### config.mk
export PLATFORM = ihp-sg13g2
export DESIGN_NAME = match_event_logger
export DESIGN_NICKNAME = d
export VERILOG_FILES = /design/src/rtl/match_event_logger.sv
export SDC_FILE = /design/constraint.sdc
export NUM_CORES = 1
export LEC_CHECK = 0
export ABC_AREA = 1
export BUFFER_PORTS_ARGS = -buffer_cell sg13g2_buf_2
export CORE_MARGIN = 18
export CORE_UTILIZATION = 60
export DETAILED_ROUTE_END_ITERATION = 10
export PLACE_DENSITY = 0.89
export SYNTH_ARGS = -nofsm -noshare
export SYNTH_HDL_FRONTEND = slang
export SYNTH_SLANG_ARGS = --single-unit
### constraint.sdc
create_clock -name clk_i -period 2.4 [get_ports clk_i]
set_input_delay 0.24 -clock clk_i [delete_from_list [all_inputs] [get_ports clk_i]]
set_output_delay 0.24 -clock clk_i [all_outputs]
set_load 0.05 [all_outputs]
### src/rtl/match_event_logger.sv
// Timestamped match-event logger: free-running cycle counter, small event FIFO,
// saturating total-match counter and sticky overflow flag.
module match_event_logger #(
  parameter int unsigned TS_W  = 16,
  parameter int unsigned DEPTH = 4,
  parameter int unsigned CNT_W = 16
) (
  input  logic                     clk_i,
  input  logic                     reset_i,
  input  logic                     match_i,
  input  logic                     clear_i,
  output logic                     evt_valid_o,
  input  logic                     evt_ready_i,
  output logic [TS_W-1:0]          evt_ts_o,
  output logic [$clog2(DEPTH):0]   fifo_level_o,
  output logic [CNT_W-1:0]         match_cnt_o,
  output logic                     ovf_o
);

  localparam int unsigned AW = $clog2(DEPTH);
  localparam int unsigned LW = AW + 1;

  logic [TS_W-1:0]  ts_q, ts_d;
  logic [AW-1:0]    wptr_q, wptr_d, rptr_q, rptr_d;
  logic [LW-1:0]    level_q, level_d;
  logic [CNT_W-1:0] cnt_q, cnt_d;
  logic             ovf_q, ovf_d;
  logic [TS_W-1:0]  mem_q [DEPTH];

  logic empty, full, push, pop;

  always_comb begin
    empty = (level_q == '0);
    full  = (level_q == LW'(DEPTH));
    pop   = !empty && evt_ready_i;
    // A pop in the same cycle frees the slot, so a full FIFO still accepts the push.
    push  = match_i && (!full || pop);

    ts_d   = ts_q + TS_W'(1);
    wptr_d = push ? wptr_q + AW'(1) : wptr_q;
    rptr_d = pop  ? rptr_q + AW'(1) : rptr_q;
    unique case ({push, pop})
      2'b10:   level_d = level_q + LW'(1);
      2'b01:   level_d = level_q - LW'(1);
      default: level_d = level_q;
    endcase
    cnt_d = (match_i && (cnt_q != '1)) ? cnt_q + CNT_W'(1) : cnt_q;
    ovf_d = ovf_q | (match_i && !push);

    if (clear_i) begin
      ts_d    = '0;
      wptr_d  = '0;
      rptr_d  = '0;
      level_d = '0;
      cnt_d   = '0;
      ovf_d   = 1'b0;
    end
  end

  always_ff @(posedge clk_i) begin
    if (reset_i) begin
      ts_q    <= '0;
      wptr_q  <= '0;
      rptr_q  <= '0;
      level_q <= '0;
      cnt_q   <= '0;
      ovf_q   <= 1'b0;
    end else begin
      ts_q    <= ts_d;
      wptr_q  <= wptr_d;
      rptr_q  <= rptr_d;
      level_q <= level_d;
      cnt_q   <= cnt_d;
      ovf_q   <= ovf_d;
    end
  end

  // Storage is not reset; the level counter alone defines which entries are live.
  always_ff @(posedge clk_i) begin
    if (!reset_i && !clear_i && push) begin
      mem_q[wptr_q] <= ts_q;
    end
  end

  assign evt_valid_o  = !empty;
  assign evt_ts_o     = mem_q[rptr_q];
  assign fifo_level_o = level_q;
  assign match_cnt_o  = cnt_q;
  assign ovf_o        = ovf_q;

endmodule

### ihp-sg13g2_excerpts/config.mk
# From ihp-sg13g2/config.mk (excerpt)
# A value set with ?= is a default, which the design's own settings replace.
export DONT_USE_CELLS += \
sg13g2_lgcp_1 \
sg13g2_sighold \
sg13g2_slgcp_1 \
sg13g2_dfrbp_2
export MIN_ROUTING_LAYER    ?= Metal2
export MAX_ROUTING_LAYER    ?= Metal5
### ihp-sg13g2_excerpts/tech.lef
# From ihp-sg13g2/lef/sg13g2_tech.lef (excerpt)
LAYER Metal1
  TYPE ROUTING ;
  DIRECTION HORIZONTAL ;
  PITCH 0.42 ;
  WIDTH 0.16 ;
END Metal1
LAYER Metal2
  TYPE ROUTING ;
  DIRECTION VERTICAL ;
  PITCH 0.48 ;
  WIDTH 0.20 ;
END Metal2
LAYER Metal3
  TYPE ROUTING ;
  DIRECTION HORIZONTAL ;
  PITCH 0.42 ;
  WIDTH 0.20 ;
END Metal3
LAYER Metal4
  TYPE ROUTING ;
  DIRECTION VERTICAL ;
  PITCH 0.48 ;
  WIDTH 0.20 ;
END Metal4
LAYER Metal5
  TYPE ROUTING ;
  DIRECTION HORIZONTAL ;
  PITCH 0.42 ;
  WIDTH 0.20 ;
END Metal5
# From ihp-sg13g2/lef/sg13g2_stdcell.lef (excerpt)
SITE CoreSite
  CLASS CORE ;
  SIZE 0.48 BY 3.78 ;
END CoreSite
### ihp-sg13g2_excerpts/setRC.tcl
# From ihp-sg13g2/setRC.tcl (excerpt)
# Resistance in kohm and capacitance in pF, per um of wire. Final timing uses extracted values instead.
set_layer_rc -layer Metal2 -resistance 2.53519E-03 -capacitance 1.69121E-04
set_layer_rc -layer Metal3 -resistance 1.54329E-03 -capacitance 1.82832E-04
set_layer_rc -layer Metal4 -resistance 6.31424E-04 -capacitance 1.66454E-04
set_layer_rc -layer Metal5 -resistance 6.84051E-04 -capacitance 8.57431E-05
set_wire_rc -signal -resistance 2.07259E-03 -capacitance 1.73072E-04
set_wire_rc -clock -resistance 2.48603E-03 -capacitance 1.44812E-04
### ihp-sg13g2_excerpts/cells.lib
/* Excerpt of the cell library that the flow read, with its values unchanged. It holds, for a
   selection of cell families, the type with the most instances after synthesis of run 1. Some cells
   of the worst setup path after layout of run 1 are included. Some of that path's arcs have their
   delay table, in full. Other cells, attributes and tables are omitted. */
/* ihp-sg13g2/lib/sg13g2_stdcell_typ_1p20V_25C.lib */
library (sg13g2_stdcell_typ_1p20V_25C) {
  delay_model : table_lookup;
  capacitive_load_unit (1,pf);
  leakage_power_unit : "1pW";
  time_unit : "1ns";
  voltage_unit : "1V";
  nom_temperature : 25;
  nom_voltage : 1.2;
  operating_conditions (sg13g2_stdcell_typ_1p20V_25C) {
    process : 1;
    temperature : 25;
    voltage : 1.2;
  }
  lu_table_template (TIMING_DELAY_7x7ds1) {
    variable_1 : input_net_transition;
    variable_2 : total_output_net_capacitance;
  }
  cell (sg13g2_a21oi_1) {
    area : 9.072;
    cell_leakage_power : 114.477;
    pin (Y) {
      direction : "output";
      function : "!((A1*A2)+B1)";
    }
    pin (A1) {
      direction : "input";
      capacitance : 0.00301392;
    }
    pin (A2) {
      direction : "input";
      capacitance : 0.00304949;
    }
    pin (B1) {
      direction : "input";
      capacitance : 0.00287829;
    }
  }
  cell (sg13g2_buf_1) {
    area : 7.2576;
    pin (X) {
      direction : "output";
      function : "A";
      timing () {
        related_pin : "A";
        timing_sense : positive_unate;
        timing_type : combinational;
        cell_rise (TIMING_DELAY_7x7ds1) {
          index_1 ("0.0186, 0.0966, 0.174, 0.3294, 0.6408, 1.263, 2.5074");
          index_2 ("0.001, 0.0234, 0.039, 0.0648, 0.108, 0.18, 0.3");
          values ( \
            "0.0497009, 0.115315, 0.158891, 0.230819, 0.350969, 0.551218, 0.884669", \
            "0.0829743, 0.149228, 0.192875, 0.26469, 0.385024, 0.585176, 0.91895", \
            "0.103788, 0.170779, 0.214343, 0.286279, 0.406452, 0.606907, 0.940268", \
            "0.132908, 0.202704, 0.246186, 0.317797, 0.437829, 0.63809, 0.971759", \
            "0.172056, 0.249008, 0.292117, 0.363637, 0.483223, 0.683356, 1.01661", \
            "0.224761, 0.315172, 0.358203, 0.429152, 0.5489, 0.747993, 1.08054", \
            "0.295565, 0.406667, 0.45348, 0.525325, 0.64542, 0.845755, 1.1786" \
          );
        }
      }
    }
    pin (A) {
      direction : "input";
      capacitance : 0.00226339;
    }
  }
  cell (sg13g2_dfrbpq_1) {
    area : 48.9888;
    cell_leakage_power : 510.516;
    pin (Q) {
      direction : "output";
      function : "IQ";
    }
    pin (CLK) {
      direction : "input";
      capacitance : 0.00276968;
    }
    pin (D) {
      direction : "input";
      capacitance : 0.00141962;
    }
    pin (RESET_B) {
      direction : "input";
      capacitance : 0.00508666;
    }
    ff (IQ,IQN) {
      clear : "RESET_B'";
      clocked_on : "CLK";
      next_state : "D";
    }
  }
  cell (sg13g2_nand2_1) {
    area : 7.2576;
    cell_leakage_power : 81.2456;
    pin (Y) {
      direction : "output";
      function : "!(A*B)";
    }
    pin (A) {
      direction : "input";
      capacitance : 0.00288593;
    }
    pin (B) {
      direction : "input";
      capacitance : 0.00297812;
    }
  }
  cell (sg13g2_nand2_2) {
    area : 10.8864;
    pin (Y) {
      direction : "output";
      function : "!(A*B)";
      timing () {
        related_pin : "A";
        timing_sense : negative_unate;
        timing_type : combinational;
        cell_rise (TIMING_DELAY_7x7ds1) {
          index_1 ("0.0186, 0.0966, 0.174, 0.3294, 0.6408, 1.263, 2.5074");
          index_2 ("0.001, 0.0468, 0.078, 0.1296, 0.216, 0.36, 0.6");
          values ( \
            "0.0204448, 0.0866931, 0.130066, 0.201709, 0.321519, 0.521535, 0.854174", \
            "0.0389719, 0.129352, 0.17423, 0.246253, 0.366263, 0.566894, 0.898911", \
            "0.0479238, 0.162963, 0.213153, 0.287989, 0.408361, 0.608127, 0.94122", \
            "0.0586559, 0.215349, 0.278572, 0.365618, 0.493871, 0.696396, 1.0294", \
            "0.0700427, 0.290943, 0.376267, 0.490198, 0.644725, 0.866484, 1.20814", \
            "0.0791267, 0.387389, 0.510154, 0.665455, 0.870482, 1.14542, 1.53377", \
            "0.0791996, 0.503868, 0.678895, 0.90381, 1.19155, 1.56492, 2.05927" \
          );
        }
      }
    }
    pin (A) {
      direction : "input";
      capacitance : 0.00559162;
    }
    pin (B) {
      direction : "input";
      capacitance : 0.00571313;
    }
  }
  cell (sg13g2_o21ai_1) {
    area : 9.072;
    cell_leakage_power : 126.64;
    pin (Y) {
      direction : "output";
      function : "!((A1+A2)*B1)";
    }
    pin (A1) {
      direction : "input";
      capacitance : 0.00337155;
    }
    pin (A2) {
      direction : "input";
      capacitance : 0.0033406;
    }
    pin (B1) {
      direction : "input";
      capacitance : 0.00320963;
    }
  }
}
== The excerpt's cells in the synthesized netlist of run 1 ==
Cells by type
  nand2_1: count 124, area of all instances 899.9 µm²
  dfrbpq_1: count 106, area of all instances 5192.8 µm²
  o21ai_1: count 66, area of all instances 598.8 µm²
  a21oi_1: count 51, area of all instances 462.7 µm²
  buf_1: count 29, area of all instances 210.5 µm²
  nand2_2: count 11, area of all instances 119.8 µm²
  other types (22): count 178, area of all instances 1603.3 µm²
  total: count 565, area of all instances 9087.7 µm²

== Worst setup path after layout of run 1, arc by arc ==
Loads are pin plus wire capacitance. Wire resistance can move a delay away from a plain table lookup.
Start of the path
  kind: reg-to-reg
  clock arrival at the launching flip-flop: 0.3324 ns
Arcs
  dfrbpq_1: pins CLK -> Q, edges rise -> rise, wire delay to the input 0.0000 ns, input slew 0.0376 ns, load capacitance 0.0202 pF, cell delay 0.2213 ns, output arrival 0.5536 ns
  nand2_2: pins B -> Y, edges rise -> fall, wire delay to the input 0.0001 ns, input slew 0.0892 ns, load capacitance 0.0147 pF, cell delay 0.0883 ns, output arrival 0.6421 ns
  nor3_2: pins C -> Y, edges fall -> rise, wire delay to the input 0.0001 ns, input slew 0.0634 ns, load capacitance 0.0186 pF, cell delay 0.1406 ns, output arrival 0.7829 ns
  nand4_1: pins A -> Y, edges rise -> fall, wire delay to the input 0.0001 ns, input slew 0.1500 ns, load capacitance 0.0099 pF, cell delay 0.1739 ns, output arrival 0.9569 ns
  nor3_2: pins C -> Y, edges fall -> rise, wire delay to the input 0.0001 ns, input slew 0.1532 ns, load capacitance 0.0162 pF, cell delay 0.1546 ns, output arrival 1.1116 ns
  nand3_1: pins A -> Y, edges rise -> fall, wire delay to the input 0.0002 ns, input slew 0.1466 ns, load capacitance 0.0174 pF, cell delay 0.1969 ns, output arrival 1.3087 ns
  nor3_2: pins C -> Y, edges fall -> rise, wire delay to the input 0.0002 ns, input slew 0.1769 ns, load capacitance 0.0133 pF, cell delay 0.1459 ns, output arrival 1.4548 ns
  nand3_1: pins A -> Y, edges rise -> fall, wire delay to the input 0.0001 ns, input slew 0.1338 ns, load capacitance 0.0355 pF, cell delay 0.3070 ns, output arrival 1.7620 ns
  nand2_2: pins A -> Y, edges fall -> rise, wire delay to the input 0.0003 ns, input slew 0.3096 ns, load capacitance 0.0313 pF, cell delay 0.1572 ns, output arrival 1.9195 ns
  buf_1: pins A -> X, edges rise -> rise, wire delay to the input 0.0003 ns, input slew 0.1329 ns, load capacitance 0.0424 pF, cell delay 0.2121 ns, output arrival 2.1319 ns
  nand2_1: pins A -> Y, edges rise -> fall, wire delay to the input 0.0004 ns, input slew 0.1779 ns, load capacitance 0.0041 pF, cell delay 0.0849 ns, output arrival 2.2172 ns
  nand2_1: pins A -> Y, edges fall -> rise, wire delay to the input 0.0000 ns, input slew 0.0616 ns, load capacitance 0.0072 pF, cell delay 0.0552 ns, output arrival 2.2725 ns
  nor2_2: pins B -> Y, edges rise -> fall, wire delay to the input 0.0000 ns, input slew 0.0654 ns, load capacitance 0.0038 pF, cell delay 0.0360 ns, output arrival 2.3086 ns
End of the path
  arrival: 2.3086 ns
  data required time: 2.6198 ns
  slack: 0.3112 ns

==> flow_summary_export.csv, run 1 <==
group,metric,value,unit
critical_path,worst-path-buf-inv,1,
final_layout,antennaDiodeCount,0,
route,dr.pass1.iters,5,
clock_tree,cts_made_buffers,17,
power,power_density,324,nW/um^2
clock_tree,cts_tree,"done",
critical_path,critPathMostFrequentCell,"nor3_2",
critical_path,path_cells,"nand2_2, nor3_2, nand4_1, nor3_2, nand3_1, nor3_2, nand3_1, nand2_2, buf_1, nand2_1, nand2_1, nor2_2",
yosys,synth_comb_area_leader,"simple AND/OR/NAND/NOR gates",
yosys,ys_ff_latch,106,
floorplan,die_y,159,um
clock_tree,ctsResizeCount,0,
final_layout,final_cell_mix,"nand2_1, dfrbpq_1, tiehi",
min_path,hold_path.class,"in -> reg",
final_layout,areaGrowthSynthToFinish,16.7,%
status,status,"complete, but fails checks",
critical_path,worstPathMaxFanout,8,
critical_path,cp-start-kind,"register",
timing,rsz0062_at_grt,"no",
route,first_iter_violations,215,
clock_tree,cts.sinks,106,
route,wl,15500,um
route,wl_per_cell,20.9,um
floorplan,die-area,25300,um^2
timing,fin_crit,2.09,ns
route,drcViolationCount,0,
route,viasPerCell,5.62,
critical_path,cp.required,2.62,ns
yosys,synth-xor-area-share,0.00799,
placement,post-dp-hpwl,12000,um
clock_tree,htree_levels,4,
clock_tree,path_clk_slew,0.04,ns
floorplan,rows,32,
yosys,syn_area,9090,um^2
final_layout,final_common_cell,"nand2_1",
timing,tightest_slew,0.417,ns
route,top_layer,"Metal4",
yosys,synthSimpleGateAreaFrac,0.212,
power,leakage,317,nW
floorplan,num_io_pins,42,
global_route,antenna_found_initial,0,
yosys,synth_cells,565,
timing,max_freq,479,MHz
floorplan,die_w,159,um
critical_path,worstSetupEndpointType,"register",
timing,drv_fanout,1,
clock_tree,clock_path_buffers,2,
clock_tree,post-cts-setup-buffers,0,
critical_path,crit_type,"reg -> reg",
yosys,yosys_warnings,1,
route,num_vias,4153,
placement,place.gp.congestion,0.494,
route,wl_metal2,8540,um
route,postRouteAntennaNets,0,
timing,skew,0.00380,ns
global_route,overflow,0,
clock_tree,cts_root_buf,"buf_4",
route,dr_wl_metal4,679,um
placement,io_buffers,41,
critical_path,cpMaxStageDelayCell,"nand3_1",
final_layout,num-nets-final,740,
power,ir_drop,4.21,mV
global_route,grt_max_degree,17,
final_layout,instances_no_fill,739,
status,violations,"max-fanout violations",
critical_path,critPathMaxStageDelay,0.31,ns
clock_tree,cts_hold_buf,0,
timing,fin_crit_sh,0.870,
global_route,grt_pass1_wl,25400,um
yosys,yosysSeqAreaShare,0.571,
timing,setup-tns-final,0,ns
yosys,synth_mux_area_frac,0,
yosys,synth_compound_area_frac,0.144,
run,drv_cap,0,
route,wl_metal3,6250,um
timing,slew_violations,0,
placement,pre_cts_ws,0.363,ns
floorplan,coreArea,14800,um^2
timing,hold_viol,0,
global_route,grt_pass1_vias,4218,
final_layout,drive_above_1_share,0.123,
timing,fin_ws,0.311,ns
yosys,synth_cell_types,28,
critical_path,arrival,2.31,ns
clock_tree,clk_latency,0.33,ns
critical_path,cp_top_family,"simple AND/OR/NAND/NOR gates",
floorplan,n_tap_cell,0,
floorplan,initial_core_util,0.614,
timing,setup_viol,0,
placement,dp_cells,716,
yosys,syn_area_per_cell,16.1,um^2
timing,slew_headroom,0.834,
global_route,grt_usage,0.0842,
kinds of logic (layout without fill, tap and decap cells):
| group | Yosys count | in the layout |
|---|---|---|
| DFF | 106 | 106 |
| buffers and inverters | 82 | 151 |
| and+or+nand+nor | 233 | 233 |
| other | 1 | 106 |
| xor gates and xnor gates | 5 | 5 |
| AOI/OAI and AO/OA | 138 | 138 |
per-stage QoR:
stage	power (mW)	utilization	hold WS (ns)	cell area [um^2]
finish	3.44	0.717	0.126	10600
global route	3.54	0.717	0.103	10600
CTS	3.46	0.717	0.108	10600
detailed placement	2.55	0.688	0.277	10200
global placement	2.55	0.688	0.272	10200
floorplan	2.53	-	0.259	9850
worst register-to-register path: stages, from the launching register on:
cell,delay (ns)
dfrbpq_1,0.22
nand2_2,0.09
nor3_2,0.14
nand4_1,0.17
nor3_2,0.15
nand3_1,0.20
nor3_2,0.15
nand3_1,0.31
nand2_2,0.16
buf_1,0.21
nand2_1,0.09
nand2_1,0.06
nor2_2,0.04
cells in the mapped netlist:
master | number | area share
nand2_1 | 124 | 0.099
dfrbpq_1 | 106 | 0.57
o21ai_1 | 66 | 0.066
a21oi_1 | 51 | 0.051
inv_1 | 46 | 0.028
nor2_1 | 34 | 0.027
buf_1 | 29 | 0.023
nor3_1 | 20 | 0.020
nand3_1 | 18 | 0.018
a22oi_1 | 16 | 0.019
nand2_2 | 11 | 0.013
nor2_2 | 9 | 0.011
nor3_2 | 5 | 0.0090
xnor2_1 | 5 | 0.0080
a21oi_2 | 4 | 0.0064
buf_8 | 4 | 0.010
nor2b_1 | 4 | 0.0040
nand2b_1 | 3 | 0.0030
a21o_1 | 1 | 0.0014
and2_1 | 1 | 0.0010
buf_2 | 1 | 0.0010
buf_4 | 1 | 0.0016
inv_2 | 1 | 0.00080
nand2b_2 | 1 | 0.0016
nand4_1 | 1 | 0.0012
nor2b_2 | 1 | 0.0014
nor4_2 | 1 | 0.0024
tiehi | 1 | 0.00080
state kept, by name, summed over array words and instances (netlist names), named ones only:
| signal | cells |
|---|---|
| wptr_q | 2 |
| ts_q | 16 |
| fifo_level_o | 3 |
| match_cnt_o | 16 |
| rptr_q | 2 |
| ovf_o | 1 |
| mem_q | 64 |
per-layer routing:
| layer | vias up | GRT usage |
|---|---|---|
| Metal4 | 0 | 0.00303 |
| Metal3 | 109 | 0.118 |
| Metal2 | 1878 | 0.230 |
| Metal5 | - | 0 |
| Metal1 | 2166 | - |
path summary, 6_finish.rpt:
| path | slack, ns | from | depth (start not counted) | to |
|---|---|---|---|---|
| min reg2reg | 0.29 | mem_q[2][5] | 2 | mem_q[2][5] |
| max reg2reg | 0.31 | match_cnt_o[1] | 12 | match_cnt_o[3] |
| max | 0.31 | match_cnt_o[1] | 12 | match_cnt_o[3] |
| min | 0.13 | match_i | 3 | ovf_o |
cell type report:
type	count	area (um^2)
Sequential cell	106	5190
Fill cell	661	4200
Multi-Input combinational cell	376	3300
Tie cell	106	769
Timing Repair Buffer	81	662
Clock buffer	17	392
Inverter	47	258
Clock inverter	6	32.7
report_power, final:
| part | switching (mW) | internal [mW] | total [mW] |
|---|---|---|---|
| registers | 0.00859 | 2.41 | 2.42 |
| logic | 0.0863 | 0.0266 | 0.113 |
| clock network | 0.401 | 0.510 | 0.912 |
(Power assumes the default switching activity.)
==> inputs of run 2 (changes only) <==
--- a/config.mk
+++ b/config.mk
@@ -7,10 +7,11 @@
 export LEC_CHECK = 0
 export ABC_AREA = 1
 export BUFFER_PORTS_ARGS = -buffer_cell sg13g2_buf_2
-export CORE_MARGIN = 18
 export CORE_UTILIZATION = 60
 export DETAILED_ROUTE_END_ITERATION = 10
 export PLACE_DENSITY = 0.89
+export RECOVER_POWER = 100
+export REMOVE_ABC_BUFFERS = 1
 export SYNTH_ARGS = -nofsm -noshare
 export SYNTH_HDL_FRONTEND = slang
 export SYNTH_SLANG_ARGS = --single-unit
==> run 2 against run 1 <==
The run still ends with max-fanout violations unresolved. Highest routed layer is now Metal5. Critical path type unchanged. Hold slack worse by 0.0087 ns. Sequential cell count stayed put. Register-to-register slack about the same. Fmax about the same. Largest power group unchanged. Sequential power barely moved. First-iteration DRC count increased by 25%.
==> flow_summary_export.csv, run 2 (synthesis results as in run 1) <==
group,metric,value,unit
critical_path,endpoint,"match_cnt_o[11]",
critical_path,crit_type,"reg -> reg",
critical_path,r2r_start,"match_cnt_o[1]",
clock_tree,htree_levels,4,
critical_path,critPathMostFrequentCell,"nor3_2",
clock_tree,cts.sinks,106,
timing,setup_viol,0,
min_path,min-delay-start,"match_i",
route,dr.pass1.iters,4,
route,wl_metal2,8560,um
global_route,grt_pass1_vias,4173,
placement,pre_cts_ws,0.378,ns
timing,slew_violations,0,
clock_tree,clk_latency,0.34,ns
timing,setup-tns-final,0,ns
power,swShare,0.148,
status,status,"complete, but fails checks",
clock_tree,post-cts-setup-buffers,0,
placement,io_buffers,41,
timing,rsz0062_at_grt,"no",
critical_path,ff2ff_path_depth,11,
power,leakage,315,nW
critical_path,worstSetupEndpointType,"register",
timing,fin_ws,0.310,ns
critical_path,cp.required,2.61,ns
power,power_density,329,nW/um^2
timing,fin_crit,2.09,ns
final_layout,largest_register_ffs,64,
route,drcViolationCount,0,
clock_tree,cts_hold_buf,0,
route,dr_wl_metal4,680,um
placement,placed_area,10200,um^2
global_route,overflow,0,
status,violations,"max-fanout violations",
critical_path,worstPathMaxFanout,8,
power,clkPwrFrac,0.269,
route,wl,15600,um
final_layout,regMostFlops,"mem_q",
final_layout,final_util,0.710,
run,drv_cap,0,
critical_path,startpoint,"match_cnt_o[1]",
power,switching_power,0.513,mW
floorplan,die_w,158,um
clock_tree,ctsResizeCount,0,
power,pwr-share-comb,0.032,
route,wl_per_cell,21.0,um
global_route,grt_usage,0.0889,
final_layout,instances_no_fill,742,
route,wl_metal3,6350,um
critical_path,ff2ff_setup_slack,0.31,ns
route,first_iter_violations,268,
critical_path,critPathMaxStageDelay,0.29,ns
placement,dp_cells,719,
clock_tree,clock_path_buffers,2,
critical_path,path_cells,"nand2_1, nor3_2, nand4_1, nor3_2, nand3_1, nor3_2, nand3_1, nand2_2, buf_1, nand2_1, a21oi_2",
final_layout,final_cell_mix,"nand2_1, dfrbpq_1, tiehi",
route,postRouteAntennaNets,0,
critical_path,arrival,2.30,ns
clock_tree,cts_root_buf,"buf_4",
global_route,grt_pass1_wl,25800,um
floorplan,initial_core_util,0.614,
final_layout,final_common_cell,"nand2_1",
floorplan,coreArea,14800,um^2
power,ir_drop,7.06,mV
floorplan,num_io_pins,42,
timing,tightest_slew,0.442,ns
power,share_seq_of_total_power,0.699,
floorplan,rows,32,
critical_path,cpMaxStageDelayCell,"nand3_1",
route,num_vias,4189,
timing,drv_fanout,1,
timing,slew_headroom,0.824,
min_path,hold_path.class,"in -> reg",
final_layout,areaGrowthSynthToFinish,15.7,%
timing,hold_viol,0,
clock_tree,cts_tree,"done",
critical_path,cp-start-kind,"register",
placement,place.gp.congestion,0.491,
placement,post-dp-hpwl,12200,um
route,viasPerCell,5.65,
floorplan,die_y,158,um
final_layout,fin_area,10500,um^2
final_layout,antennaDiodeCount,0,
critical_path,rr_endpoint,"match_cnt_o[11]",
floorplan,n_tap_cell,0,
global_route,grt_max_degree,17,
timing,skew,0.00443,ns
global_route,antenna_found_initial,0,
power,intPower,2.94,mW
clock_tree,cts_made_buffers,17,
final_layout,drive_above_1_share,0.0553,
floorplan,die-area,25000,um^2
clock_tree,path_clk_slew,0.04,ns
final_layout,num-nets-final,743,
timing,fin_crit_sh,0.871,
timing,max_freq,479,MHz
==> run 2: metrics by stage <==
stage,hold slack (ns),total power [mW]
after CTS,0.103,3.47
after detailed placement,0.281,2.55
final,0.117,3.46
after global routing,0.0873,3.55
after global placement,0.276,2.55
after floorplan,0.259,2.52
==> run 2: routing by layer <==
layer   part of all wire  GRT usage
Metal4             0.044    0.00220
Metal3              0.41      0.128
Metal5            0.0014          0
Metal2              0.55      0.238
==> run 2: layout make-up <==
type                    count  area [um^2]
fillers                   691         4290
clock inverters             6         32.7
tie cells                 106          769
repair buffers             84          617
clock buffers              17          392
flip-flops and latches    106         5190
inverters                  47          258
multi-input cells         376         3250
==> run 2: worst min-delay path by stage <==
stage,end,depth (start not counted)
2_1_floorplan,ts_q[0],1
3_3_place_gp,ts_q[0],1
3_5_place_dp,mem_q[0][14],2
4_1_cts,ovf_o,3
5_1_grt,ovf_o,3
6_report,ovf_o,3
==> run 2: power by group through the flow <==
| stage | clock (mW) | combinational (mW) | sequential [mW] |
|---|---|---|---|
| CTS | 0.940 | 0.110 | 2.42 |
| global placement | 0 | 0.106 | 2.44 |
| finish | 0.929 | 0.111 | 2.42 |
| global route | 1.01 | 0.125 | 2.42 |
| floorplan | 0 | 0.0669 | 2.45 |
| detailed placement | 0 | 0.110 | 2.44 |
==> run 2: worst max-delay path: cells and delay by family, from the launching register on <==
family,cells,cell delay [ns]
buffers and inverters,1,0.17
and+or+nand+nor,9,1.49
DFF,1,0.22
AOI/OAI and AO/OA,1,0.07
==> inputs of run 3 (changes only) <==
--- a/config.mk
+++ b/config.mk
@@ -7,9 +7,10 @@
 export LEC_CHECK = 0
 export ABC_AREA = 1
 export BUFFER_PORTS_ARGS = -buffer_cell sg13g2_buf_2
-export CORE_UTILIZATION = 60
+export CORE_MARGIN = 24
+export CORE_UTILIZATION = 45
 export DETAILED_ROUTE_END_ITERATION = 10
-export PLACE_DENSITY = 0.89
+export PLACE_DENSITY = 0.71
 export RECOVER_POWER = 100
 export REMOVE_ABC_BUFFERS = 1
 export SYNTH_ARGS = -nofsm -noshare
==> run 3 against run 2 <==
The run still ends with max-fanout violations unresolved. Final area grew 3.3%. First-iteration DRC count is 32% lower. Total power increased by 17%. Sequential power hardly changed. Register-to-register slack improved by 0.05 ns. Critical path type unchanged. Combinational power about the same. Clock skew fell by 0.00051 ns. Critical path depth increased by 1. Largest cell class unchanged. Sequential share of layout area is 1.6 points lower. Fmax increased by 2.6%.
==> flow_summary_export.csv, run 3 (synthesis results as in run 1) <==
group,metric,value,unit
power,ir_drop,4.23,mV
global_route,antenna_found_initial,0,
clock_tree,path_clk_slew,0.03,ns
critical_path,arrival,2.21,ns
final_layout,final_util,0.561,
clock_tree,clk_latency,0.29,ns
final_layout,num-nets-final,741,
timing,fin_crit_sh,0.848,
power,power_density,372,nW/um^2
route,wl_per_cell,20.5,um
final_layout,areaGrowthSynthToFinish,19.4,%
timing,setup-tns-final,0,ns
floorplan,n_tap_cell,0,
clock_tree,cts_hold_buf,0,
global_route,grt_pass1_wl,24900,um
placement,place.gp.congestion,0.497,
floorplan,rows,36,
timing,slew_headroom,0.809,
timing,tightest_slew,0.478,ns
timing,drv_fanout,1,
final_layout,n_fill_cell,1073,
timing,rsz0062_at_grt,"no",
critical_path,cp-start-kind,"register",
timing,max_freq,491,MHz
clock_tree,cts_tree,"done",
final_layout,regMostFlops,"mem_q",
final_layout,drive_above_1_share,0.0554,
global_route,use_metal4,0,
placement,io_buffers,41,
clock_tree,htree_levels,4,
timing,skew,0.00392,ns
final_layout,final_cell_mix,"nand2_1, dfrbpq_1, tiehi",
global_route,grtUsagemetal2,0.143,
placement,dp_cells,717,
run,drv_cap,0,
route,wl,15200,um
timing,fin_crit,2.04,ns
status,status,"complete, but fails checks",
global_route,busiest_layer,"Metal2",
timing,hold_viol,0,
timing,setup_viol,0,
floorplan,die_w,190,um
critical_path,worstSetupEndpointType,"register",
final_layout,final_common_cell,"nand2_1",
clock_tree,post-cts-setup-buffers,0,
timing,fin_hold_ws,0.171,ns
route,num_vias,4013,
floorplan,die_y,190,um
route,viasPerCell,5.42,
route,drcViolationCount,0,
floorplan,die-area,36100,um^2
final_layout,antennaDiodeCount,0,
clock_tree,clock_path_buffers,2,
placement,post-dp-hpwl,11600,um
status,violations,"max-fanout violations",
global_route,grt_usage,0.0582,
critical_path,worstPathMaxFanout,8,
final_layout,instances_no_fill,740,
route,first_iter_violations,182,
route,postRouteAntennaNets,0,
final_layout,final-seq-area,5190,um^2
global_route,grt_pass1_vias,4163,
floorplan,initial_core_util,0.470,
timing,slew_violations,0,
final_layout,multi_input_area,3250,um^2
global_route,grt_max_degree,17,
clock_tree,ctsResizeCount,0,
global_route,overflow,0,
final_layout,largest_register_ffs,64,
clock_tree,cts_made_buffers,17,
floorplan,num_io_pins,42,
clock_tree,cts_root_buf,"buf_8",
power,p_total,4.04,mW
global_route,grt_use_metal3,0.0946,
min_path,hold_path.class,"in -> reg",
critical_path,cp.required,2.58,ns
floorplan,coreArea,19300,um^2
route,dr.pass1.iters,4,
power,leakage,579,nW
critical_path,crit_type,"reg -> reg",
clock_tree,cts.sinks,106,
## run 3: area by class of cell
class / count / share of cell area
Multi-Input combinational cell: 376 / 0.299
Timing Repair Buffer: 82 / 0.0555
Sequential cell: 106 / 0.478
Tie cell: 106 / 0.0709
Clock buffer: 17 / 0.0690
Inverter: 47 / 0.0237
Clock inverter: 6 / 0.00301
## run 3: power breakdown
part / switching [mW] / total, mW / internal, mW
clock: 0.501 / 1.51 / 1.00
sequential: 0.00864 / 2.42 / 2.41
combinational: 0.0846 / 0.109 / 0.0241
## run 3: worst paths after layout
kind / startpoint / end / slack, ns / cells past startpoint
worst min register to register: mem_q[3][14] / mem_q[3][14] / 0.29 / 2
worst max-delay path: match_cnt_o[1] / match_cnt_o[9] / 0.36 / 12
worst max register to register: match_cnt_o[1] / match_cnt_o[9] / 0.36 / 12
worst min-delay path: match_i / ovf_o / 0.17 / 3
## run 3: layer usage
metal / wire length [um] / part of all wire / vias up
Metal4: 207 / 0.014 / 0
Metal2: 8260 / 0.55 / 1784
Metal5: 0 / 0 / -
Metal3: 6680 / 0.44 / 47
Metal1: - / - / 2182
## run 3: critical path: stages (launching register included)
cell	delay, ns
dfrbpq_1	0.20
nand2_1	0.12
nor3_2	0.15
nand4_1	0.18
nor3_2	0.14
nand3_1	0.19
nor3_2	0.14
nand3_1	0.30
nand2_2	0.13
buf_1	0.19
nand2_1	0.10
nand2_2	0.05
nor2_2	0.03
## run 3: stage by stage
step,setup WS [ns],cell area [um^2]
4_1_cts,0.365,11000
2_1_floorplan,0.106,9520
5_1_grt,0.141,10900
3_5_place_dp,0.383,10200
6_report,0.364,10900
3_3_place_gp,0.490,10200
